## src/rtl/alu_pkg.sv

```systemverilog
// alu_pkg: shared ALU op codes, status bit positions and op legality helper
package alu_pkg;
    localparam logic [2:0] ALU_AND = 3'b000;
    localparam logic [2:0] ALU_OR  = 3'b001;
    localparam logic [2:0] ALU_ADD = 3'b010;
    localparam logic [2:0] ALU_SLL = 3'b101;
    localparam logic [2:0] ALU_SUB = 3'b110;
    localparam logic [2:0] ALU_SLT = 3'b111;
    localparam int ST_ZERO = 2;
    localparam int ST_NEG  = 1;
    localparam int ST_OVF  = 0;
    localparam logic [2:0] ILLEGAL_STATUS = 3'(1 << ST_ZERO);
    function automatic logic is_legal_op(input logic [2:0] op);
        return op != 3'b011 && op != 3'b100;
    endfunction
endpackage

```

## src/rtl/rr_arb2.sv

```systemverilog
// rr_arb2: two-way round-robin picker; last remembers the most recently granted port
module rr_arb2 (
    input  logic       clk,
    input  logic       reset,
    input  logic [1:0] eligible,
    input  logic       accept,
    output logic [1:0] grant,
    output logic       last
);
    always_comb begin
        grant[0] = eligible[0] && (!eligible[1] || last);
        grant[1] = eligible[1] && (!eligible[0] || !last);
    end

    always_ff @(posedge clk) begin
        if (reset)
            last <= 1'b1;
        else if (accept)
            last <= grant[1];
    end
endmodule

```

## src/rtl/alu_arbiter.sv

```systemverilog
// alu_arbiter: round-robin sharing of one external combinational ALU between two
// requesters, with a registered operand stage and a one-entry response slot per port
module alu_arbiter
    import alu_pkg::*;
(
    input  logic        clk,
    input  logic        reset,
    input  logic        req_valid_0,
    input  logic        req_valid_1,
    output logic        req_ready_0,
    output logic        req_ready_1,
    input  logic [31:0] req_a_0,
    input  logic [31:0] req_a_1,
    input  logic [31:0] req_b_0,
    input  logic [31:0] req_b_1,
    input  logic [2:0]  req_op_0,
    input  logic [2:0]  req_op_1,
    output logic        rsp_valid_0,
    output logic        rsp_valid_1,
    input  logic        rsp_ready_0,
    input  logic        rsp_ready_1,
    output logic [31:0] rsp_sum_0,
    output logic [31:0] rsp_sum_1,
    output logic [2:0]  rsp_status_0,
    output logic [2:0]  rsp_status_1,
    output logic [31:0] alu_a,
    output logic [31:0] alu_b,
    output logic [2:0]  alu_gin,
    input  logic [31:0] alu_sum,
    input  logic [2:0]  alu_status
);
    logic        s1_valid;
    logic        s1_tag;
    logic        last;
    logic [1:0]  eligible;
    logic [1:0]  grant;
    logic [1:0]  rsp_valid;
    logic [1:0]  rsp_ready;
    logic [31:0] rsp_sum [2];
    logic [2:0]  rsp_status [2];
    logic        legal;

    // ready must stay low while reset is held, so eligibility is masked by it
    always_comb begin
        eligible[0] = !reset && req_valid_0 && !rsp_valid[0] && !(s1_valid && !s1_tag);
        eligible[1] = !reset && req_valid_1 && !rsp_valid[1] && !(s1_valid && s1_tag);
        rsp_ready   = {rsp_ready_1, rsp_ready_0};
        legal       = is_legal_op(alu_gin);
    end

    rr_arb2 u_arb (
        .clk      (clk),
        .reset    (reset),
        .eligible (eligible),
        .accept   (|grant),
        .grant    (grant),
        .last     (last)
    );

    always_ff @(posedge clk) begin
        if (reset) begin
            s1_valid <= 1'b0;
            s1_tag   <= 1'b0;
            alu_a    <= '0;
            alu_b    <= '0;
            alu_gin  <= ALU_ADD;
        end else begin
            s1_valid <= |grant;
            if (|grant) begin
                s1_tag  <= grant[1];
                alu_a   <= grant[1] ? req_a_1 : req_a_0;
                alu_b   <= grant[1] ? req_b_1 : req_b_0;
                alu_gin <= grant[1] ? req_op_1 : req_op_0;
            end
        end
    end

    // a slot is never full when its port's op sits in S1, so capture and drain cannot collide
    always_ff @(posedge clk) begin
        if (reset) begin
            rsp_valid <= '0;
            for (int i = 0; i < 2; i++) begin
                rsp_sum[i]    <= '0;
                rsp_status[i] <= '0;
            end
        end else begin
            for (int i = 0; i < 2; i++) begin
                if (s1_valid && s1_tag == i[0]) begin
                    rsp_valid[i]  <= 1'b1;
                    rsp_sum[i]    <= legal ? alu_sum : '0;
                    rsp_status[i] <= legal ? alu_status : ILLEGAL_STATUS;
                end else if (rsp_valid[i] && rsp_ready[i]) begin
                    rsp_valid[i] <= 1'b0;
                end
            end
        end
    end

    always_comb begin
        req_ready_0  = grant[0];
        req_ready_1  = grant[1];
        rsp_valid_0  = rsp_valid[0];
        rsp_valid_1  = rsp_valid[1];
        rsp_sum_0    = rsp_sum[0];
        rsp_sum_1    = rsp_sum[1];
        rsp_status_0 = rsp_status[0];
        rsp_status_1 = rsp_status[1];
    end
endmodule

```

## config.mk

```make
export PLATFORM = ihp-sg13g2
export DESIGN_NAME = alu_arbiter
export DESIGN_NICKNAME = d
export VERILOG_FILES = /design/src/rtl/alu_pkg.sv /design/src/rtl/rr_arb2.sv /design/src/rtl/alu_arbiter.sv
export SDC_FILE = /design/constraint.sdc
export NUM_CORES = 1
export LEC_CHECK = 0
export BUFFER_PORTS_ARGS = -buffer_cell sg13g2_buf_2
export CAP_MARGIN = 20
export CORE_MARGIN = 22
export CORE_UTILIZATION = 40
export DETAILED_ROUTE_END_ITERATION = 8
export PLACE_DENSITY = 0.75
export RECOVER_POWER = 50
export SETUP_SLACK_MARGIN = 0.02
export SYNTH_ARGS = -nofsm -noshare
export SYNTH_HDL_FRONTEND = slang
export SYNTH_SLANG_ARGS = --single-unit
```

## constraint.sdc

```tcl
create_clock -name clk -period 1.24 [get_ports clk]
set_input_delay 0.186 -clock clk [delete_from_list [all_inputs] [get_ports clk]]
set_output_delay 0.186 -clock clk [all_outputs]
set_load 0.01 [all_outputs]
```

==> flow_summary.ini, run 1 <==
[layout]
layout.cells.non_filler = 1403
area_delta_synth_final_pct = 60.5
fin_nets = 1566
utilization_pct = 64.7
final_layout_size_suffix_gt1_share_pct = 23.0
antenna_cells = 0
regArea_mm2 = 0.00697
fill_cells = 1466
multi_input_area_mm2 = 0.00358

[route]
wl_per_cell_um = 26.4
drc = 0
vias = 7093
drtIter0Drc = 427
ant_nets = 0
via_per_inst = 5.06
wl_metal2_um = 19400
dr.pass1.iters = 4
wl_metal4_um = 1470
wirelength_um = 37000
wl_metal3_um = 16200

[global_route]
grtUsageTotal_pct = 10.1
antenna_found_initial = 0
grt_overflow_total = 0
grt_max_degree = 17
grt_pass1_wl_um = 53900
grt_pass1_vias = 7304

[clocking]
cts.sinks = 142
cts_tree = built
h-tree-depth = 5
clock_path_buffers = 3
cts_root_buf = buf_8
insertion_delay_ps = 370
clk_pin_slew_ps = 30
numCtsBuffers = 49

[floorplan]
start_util_pct = 40.3
ios = 316
core-area_mm2 = 0.0303
rows = 46
fp.dieW_um = 219
dieArea_mm2 = 0.0479
tap_cells = 0
die-height_um = 219

[sta]
fmax_mhz = 725
fin_skew_ps = 10.5
fin_crit_ps = 1380
drv_fanout = 1
fin_crit_sh_pct = 111
maxSlewViolCount = 0
slew_headroom_pct = 92.4
tightest_slew_ps = 190
finalSetupViolCount = 22
worst_slack_ps = -140
final-hold-violation-count = 0
rsz0062_at_grt = true

[worst_setup_path]
crit_type = reg2out
end_kind = primary output
timing.rr.end = alu_a[12]
reg2reg_depth = 8
regToRegSetupSlack_ps = -50
crit_arrival_ps = 1190
worst_setup_path_start_kind = flip-flop
cp.required_ps = 1050
r2r_start = s1_tag
cp_max_fo = 6

[logic_synthesis]
yosysWarnings = 1
synth-seq-cells = 142
synth_top_area_share_pct = 56.9
yosys.area.top_type = dfrbpq_1
synthCells = 740
avgSynthCellArea_um2 = 16.5
synth_ff_type = dfrbpq_1
syn_area_mm2 = 0.0122
synth_seq_area_share_pct = 56.9
synthDistinctLibCells = 27
netlist_top_cells_area = dfrbpq_1 (57%), inv_1 (8.9%), a221oi_1 (8.1%), a21o_1 (6.9%), nand2_1 (6.2%)

[power_and_ir_drop]
leakage_uw = 0.837
p_total_uw = 14300
powerDensity_mw_per_mm2 = 730
ir_drop_uv = 19200

[min_path]
min_path_type = in2reg
hold_start = req_b_1[11]
hold_path_end = alu_b[11]
min_path_cells = 3

[placement]
detailed_place_hpwl_um = 27200
place.port_buffers = 315
dp.cells = 1231
place_congestion = 0.626

[flow_run]
drv_cap = 0

[outcome]
violations = max-fanout violations, negative setup slack
run_status = finished with violations
==> worst max-delay path: stages, from the launching register on <==
cell	delay (ps)
dfrbpq_2	200
inv_2	40
a221oi_1	200
buf_8	130
buf_16	70
nor2b_2	90
buf_2	90
==> sequential cells by signal, indices dropped and copies added (netlist names) <==
| signal | flops |
|---|---|
| rsp_sum | 64 |
| alu_a | 32 |
| alu_b | 32 |
| rsp_status | 6 |
| alu_gin | 3 |
| rsp_valid | 2 |
| s1_tag | 1 |
| s1_valid | 1 |
| u_arb.last | 1 |
==> layout by cell type (no fill, tap or decap), drive strengths merged, types with 4 or more instances in the layout <==
master and instances:
dfrbpq 142, a21oi 5, a221oi 68, tiehi 142, o21ai 69, a21o 66, nand2b 7, nand2 104
dlygate4sd3 85, inv 213, nor3 4, nor2b 7, buf 479
==> repair_timing <==
item,4_1_cts,5_1_grt
hold endpoints to repair,102,2
gates cloned,0,0
setup buffers,7,17
gates resized for setup,18,36
setup endpoints to repair,22,111
pin swaps,2,12
hold buffers,83,2
==> worst max-delay path by stage <==
stage	start	endpoint	slack, ps	cells past startpoint
detailed placement	alu_gin[1]	rsp_sum[0][32]	-80	8
floorplan	s1_valid	alu_a[0]	140	10
global placement	req_valid_1	alu_a[19]	60	8
CTS	s1_valid	req_ready_0	-170	6
global route	s1_tag	req_ready_0	-210	6
finish	s1_tag	req_ready_0	-140	6
==> area by class of cell <==
type                            instances  share of cell area [%]
Clock buffer                           49                    7.67
Multi-Input combinational cell        342                    18.3
Sequential cell                       142                    35.5
Clock inverter                         14                   0.389
Tie cell                              142                    5.26
Inverter                              199                    5.53
Timing Repair Buffer                  515                    27.3
==> synth_stat cells (3+ instances only) <==
cell type,number
inv_1,199
dfrbpq_1,142
nand2_1,104
o21ai_1,69
a221oi_1,68
a21o_1,66
buf_1,25
buf_2,16
buf_4,9
nand2b_1,6
nor2b_1,6
buf_8,5
a21oi_1,4
nor3_1,4
nand3_1,3
==> per-layer routing <==
layer   vias up  part of all wire, %  GRT usage [%]
Metal2     3238                   52           25.2
Metal5        -                    0              0
Metal1     3658                    -              -
Metal4        0                  4.0          0.362
Metal3      197                   44           15.9
==> cells by family (layout without fill, tap and decap cells) <==
group | Yosys count | after routing | synth area share, %
AO/OA/AOI/OAI | 209 | 209 | 20.6
multiplexers | 1 | 1 | 0.149
buffers and inverters | 255 | 777 | 13.9
AND/OR/NAND/NOR | 132 | 132 | 8.35
other | 1 | 142 | 0.0594
flip-flops | 142 | 142 | 56.9
==> report_power, final <==
part / total, uW / internal, uW / switching (uW)
sequential: 6940 / 6780 / 163
clock: 5540 / 3850 / 1690
combinational: 1840 / 907 / 934
==> metrics by stage <==
step,TNS (ps),setup slack (ps),hold slack [ps],instance area (um^2)
floorplan,0,141,287,13200
detailed placement,-561,-83.2,276,16400
global placement,0,58.8,271,16400
finish,-723,-140,13.0,19600
CTS,-1120,-168,0.148,19500
global route,-4330,-212,4.59,19600
Power figures use the tool's default switching activity.
==> run 2, diff against run 1 <==
RECOVER_POWER = default   (was 50)
==> run 2 against run 1 <==
Wire length rose by 0.29%; global-route usage did not move; the run still ends with max-fanout violations, negative setup slack unresolved; register-to-register slack barely moved; maximum frequency barely moved; sequential share of layout area fell by 0.40 points; worst hold slack improved by 0.79 ps; first-iteration DRC count fell by 0.23%; critical path depth did not move; critical path type unchanged; non-clock buffer count did not move; power rose by 0.58%; highest routed layer unchanged.
==> flow_summary.ini, run 2 (synthesis gave the netlist of run 1 again) <==
[clocking]
cts.sinks = 142
cts_root_buf = buf_8
clk_pin_slew_ps = 30
numCtsBuffers = 49
insertion_delay_ps = 370
cts_tree = built
clock_path_buffers = 3
h-tree-depth = 5

[global_route]
grt_pass1_wl_um = 53900
metal4_usage_pct = 0.362
metal3_usage_pct = 15.9
grt_pass1_vias = 7304
busiest_layer = Metal2
grt_overflow_total = 0
grtUsageTotal_pct = 10.1
grt_max_degree = 17
grt.metal2_usage_pct = 25.2
antenna_found_initial = 0

[layout]
layout_commonest_cell = buf_2
final_cell_mix = buf_2 (339), inv_1 (212), tiehi (142)
fin_nets = 1566
area_delta_synth_final_pct = 62.3
utilization_pct = 65.4
stdcell_area_mm2 = 0.0198
antenna_cells = 0
top_register = rsp_sum
final_layout_size_suffix_gt1_share_pct = 31.4
reg_top3 = rsp_sum x64, alu_a x32, alu_b x32
largest_reg_flops = 64

[sta]
worst_slack_ps = -141
whs_ps = 13.7
fin_crit_ps = 1380
rsz0062_at_grt = true
slew_headroom_pct = 92.4
tightest_slew_ps = 190
final-hold-violation-count = 0
drv_fanout = 1
tns_ps = -738
fin_crit_sh_pct = 111
fmax_mhz = 724
finalSetupViolCount = 18
fin_skew_ps = 10.9
maxSlewViolCount = 0

[worst_setup_path]
crit_type = reg2out
crit_path_cell_trace = inv_2, a221oi_1, buf_8, buf_16, nor2b_2, buf_2
slowest_stage = dfrbpq_2
worst_setup_path_start_kind = flip-flop
cp_max_fo = 6
path_buf_inv = 4
critPathMaxStageDelay_ps = 200
cp.required_ps = 1050
end_kind = primary output
regToRegSetupSlack_ps = -50
critPathTopFamily = buffers and inverters
crit_arrival_ps = 1200

[placement]
place_area_mm2 = 0.0164
pre_cts_ws_ps = -83.2
detailed_place_hpwl_um = 27200
place.port_buffers = 315
place_congestion = 0.626

[route]
vias = 7088
wl_metal4_um = 1460
ant_nets = 0
drc = 0
via_per_inst = 5.05
drtIter0Drc = 426
wl_per_cell_um = 26.5
wirelength_um = 37200
wl_metal3_um = 16200
dr.pass1.iters = 4
wl_metal2_um = 19500

[floorplan]
start_util_pct = 40.3
fp.dieW_um = 219
tap_cells = 0
rows = 46
core-area_mm2 = 0.0303
dieArea_mm2 = 0.0479
die-height_um = 219
ios = 316

[min_path]
min_path_type = in2reg

[power_and_ir_drop]
leakage_uw = 0.841
powerDensity_mw_per_mm2 = 727
ir_drop_uv = 19300

[flow_run]
drv_cap = 0

[outcome]
run_status = finished with violations
violations = max-fanout violations, negative setup slack
run 2: worst paths after layout:
check | end | start | cells past startpoint
setup / recovery | req_ready_0 | s1_tag | 6
hold / removal | alu_b[12] | req_b_1[12] | 3
setup reg to reg | alu_a[12] | s1_tag | 8
hold reg to reg | rsp_sum[0][4] | rsp_sum[0][4] | 2
run 2: worst reg2reg max path, delay by kind of cell, from the launching register on:
family	cells	stage delay [ps]
AOI/OAI and AO/OA	3	350
buffers and inverters	5	600
DFF	1	200
run 2: through the flow:
stage / power [uW] / cells
2_1_floorplan: 7710 / 881
3_3_place_gp: 8530 / 1230
3_5_place_dp: 8570 / 1231
4_1_cts: 14300 / 1384
5_1_grt: 14900 / 1403
6_report: 14400 / 1403
run 2: final cells by class:
| class | instances | area (um^2) |
|---|---|---|
| Clock buffer | 49 | 1500 |
| Clock inverter | 14 | 76.2 |
| Fill cell | 1397 | 10500 |
| Inverter | 199 | 1090 |
| Multi-Input combinational cell | 342 | 3590 |
| Sequential cell | 142 | 6970 |
| Tie cell | 142 | 1030 |
| Timing Repair Buffer | 515 | 5580 |
run 2: per-layer routing:
metal / share of wire, % / up-vias
Metal1: - / 3659
Metal2: 53 / 3233
Metal3: 44 / 196
Metal4: 3.9 / 0
Metal5: 0 / -
run 2: repair_timing:
action | 4_1_cts | 5_1_grt
hold buffers | 83 | 2
hold endpoints to repair | 102 | 2
setup buffers | 7 | 17
pin swaps | 2 | 12
cloned | 0 | 0
endpoints found under the setup margin | 22 | 111
resized for setup | 18 | 36
run 2: power by group:
part | switching [uW] | internal, uW
registers | 169 | 6780
clock network | 1680 | 3850
logic | 938 | 982
total | 2790 | 11600
==> run 3, diff against run 2 <==
CTS_BUF_LIST = sg13g2_buf_2 sg13g2_buf_4 sg13g2_buf_8   (was default)
PLACE_DENSITY = 0.68   (was 0.75)
==> run 3 against run 2 <==
The flow still finishes with violations (max-fanout violations, negative setup slack); maximum frequency up 3.2%; cell area down 7.4%; clock skew down 5.1 ps; global-route usage down 1.1 points; critical path depth unchanged; sequential power about the same; power down 8.7%.
==> flow_summary.ini, run 3 (synthesis gave the netlist of run 1 again) <==
[outcome]
run_status = finished with violations
violations = max-fanout violations, negative setup slack

[worst_setup_path]
cp_max_fo = 3
cp.required_ps = 1050
regToRegSetupSlack_ps = -50
crit_type = reg2out
worst_setup_path_start_kind = flip-flop
r2r_start = u_arb.last
reg2reg_depth = 8
timing.rr.end = alu_b[11]
crit_start = u_arb.last
crit_arrival_ps = 1150
cp-endpoint = req_ready_0
end_kind = primary output

[clocking]
insertion_delay_ps = 300
clk_pin_slew_ps = 30
numCtsBuffers = 49
clock_path_buffers = 3
cts_tree = built
h-tree-depth = 5
cts.sinks = 142
cts_root_buf = buf_8

[floorplan]
tap_cells = 0
rows = 46
ios = 316
core-area_mm2 = 0.0303
die-height_um = 219
fp.dieW_um = 219
start_util_pct = 40.3
dieArea_mm2 = 0.0479

[layout]
fin_nets = 1481
antenna_cells = 0
area_delta_synth_final_pct = 50.3
final_layout_size_suffix_gt1_share_pct = 35.4
final_cell_mix = buf_2 (338), inv_1 (212), tiehi (142)
largest_reg_flops = 64
fill_cells = 1617
layout_commonest_cell = buf_2
reg_top3 = rsp_sum x64, alu_a x32, alu_b x32
top_register = rsp_sum

[sta]
maxSlewViolCount = 0
fmax_mhz = 747
drv_fanout = 1
fin_crit_sh_pct = 108
worst_slack_ps = -98.3
tightest_slew_ps = 230
finalSetupViolCount = 10
tns_ps = -349
slew_headroom_pct = 90.8
fin_crit_ps = 1340
fin_skew_ps = 5.83
rsz0062_at_grt = true
final-hold-violation-count = 0
whs_ps = 61.3

[route]
wl_per_cell_um = 25.3
drtIter0Drc = 234
wirelength_um = 33300
drc = 0
dr.pass1.iters = 4
vias = 6417
ant_nets = 0
via_per_inst = 4.87

[global_route]
grt_pass1_wl_um = 47500
grt_max_degree = 17
grtUsageTotal_pct = 8.99
grt_pass1_vias = 6689
grt_overflow_total = 0
antenna_found_initial = 0

[flow_run]
drv_cap = 0

[placement]
place.port_buffers = 315
place_congestion = 0.629
detailed_place_hpwl_um = 27100

[power_and_ir_drop]
ir_drop_uv = 14200
leakage_uw = 0.873
powerDensity_mw_per_mm2 = 716
p_total_uw = 13100

[min_path]
min_path_type = in2reg
min_path_cells = 3
[run 3: cell count changes in the layout (fill, tap and decap cells not counted), moves of 3 or more]
cell | previous run | this run
dlygate4sd3_1 | 85 | 0
buf_8 | 48 | 84
buf_16 | 19 | 1
buf_1 | 60 | 46
nand2_1 | 99 | 85
nand2_2 | 5 | 19
buf_4 | 13 | 10
[run 3: cell type report]
type / count / area (um^2) / share of cell area [%]
flip-flops and latches: 142 / 6970 / 37.9
inverters: 199 / 1090 / 5.91
repair buffers: 430 / 4420 / 24.0
clock buffers: 49 / 1160 / 6.29
clock inverters: 14 / 76.2 / 0.415
tie cells: 142 / 1030 / 5.61
multi-input cells: 342 / 3640 / 19.8
[run 3: how the worst min path moves through the flow]
stage	slack, ps	end	from
2_1_floorplan	290	rsp_status[0][0]	rsp_status[0][0]
3_3_place_gp	270	rsp_sum[0][30]	rsp_sum[0][30]
3_5_place_dp	270	rsp_sum[0][41]	rsp_sum[0][41]
4_1_cts	40	alu_a[0]	req_a_1[0]
5_1_grt	30	rsp_sum[0][59]	alu_sum[27]
6_report	60	alu_b[0]	req_b_1[0]
[run 3: repair_timing]
item                       4_1_cts  5_1_grt
cloned                           0        0
gates resized for setup         17       98
setup endpoints to repair       21      107
pin swaps                        3       26
setup buffers                   14       15
hold buffers                     0        0
[run 3: per-stage QoR]
step | cell area (um^2) | cells | setup slack (ps) | util (%)
final | 18400 | 1318 | -98.3 | 60.6
after floorplan | 13200 | 881 | 141 | -
after global placement | 16400 | 1229 | -55.8 | 54.0
after CTS | 17800 | 1305 | -125 | 58.6
after global routing | 18400 | 1318 | -165 | 60.6
after detailed placement | 16400 | 1229 | -56.1 | 54.0
[run 3: worst max-delay path: stages, from the launching register on]
cell and delay, ps:
dfrbpq_2 200, nor2_2 40, a221oi_1 220, buf_8 140
buf_8 70, nor2b_2 90, buf_2 90
[run 3: report_power, final]
part | switching [uW] | internal, uW | total [uW]
sequential | 151 | 6770 | 6920
combinational | 899 | 931 | 1830
clock | 1470 | 2920 | 4390
total | 2520 | 10600 | 13100
[run 3: metal layers]
| layer | vias up | track usage (%) | routed length (um) |
|---|---|---|---|
| Metal1 | 3491 | - | - |
| Metal2 | 2823 | 20.9 | 17000 |
| Metal3 | 101 | 15.4 | 15600 |
| Metal4 | 2 | 0.269 | 696 |
| Metal5 | - | 0 | 13 |
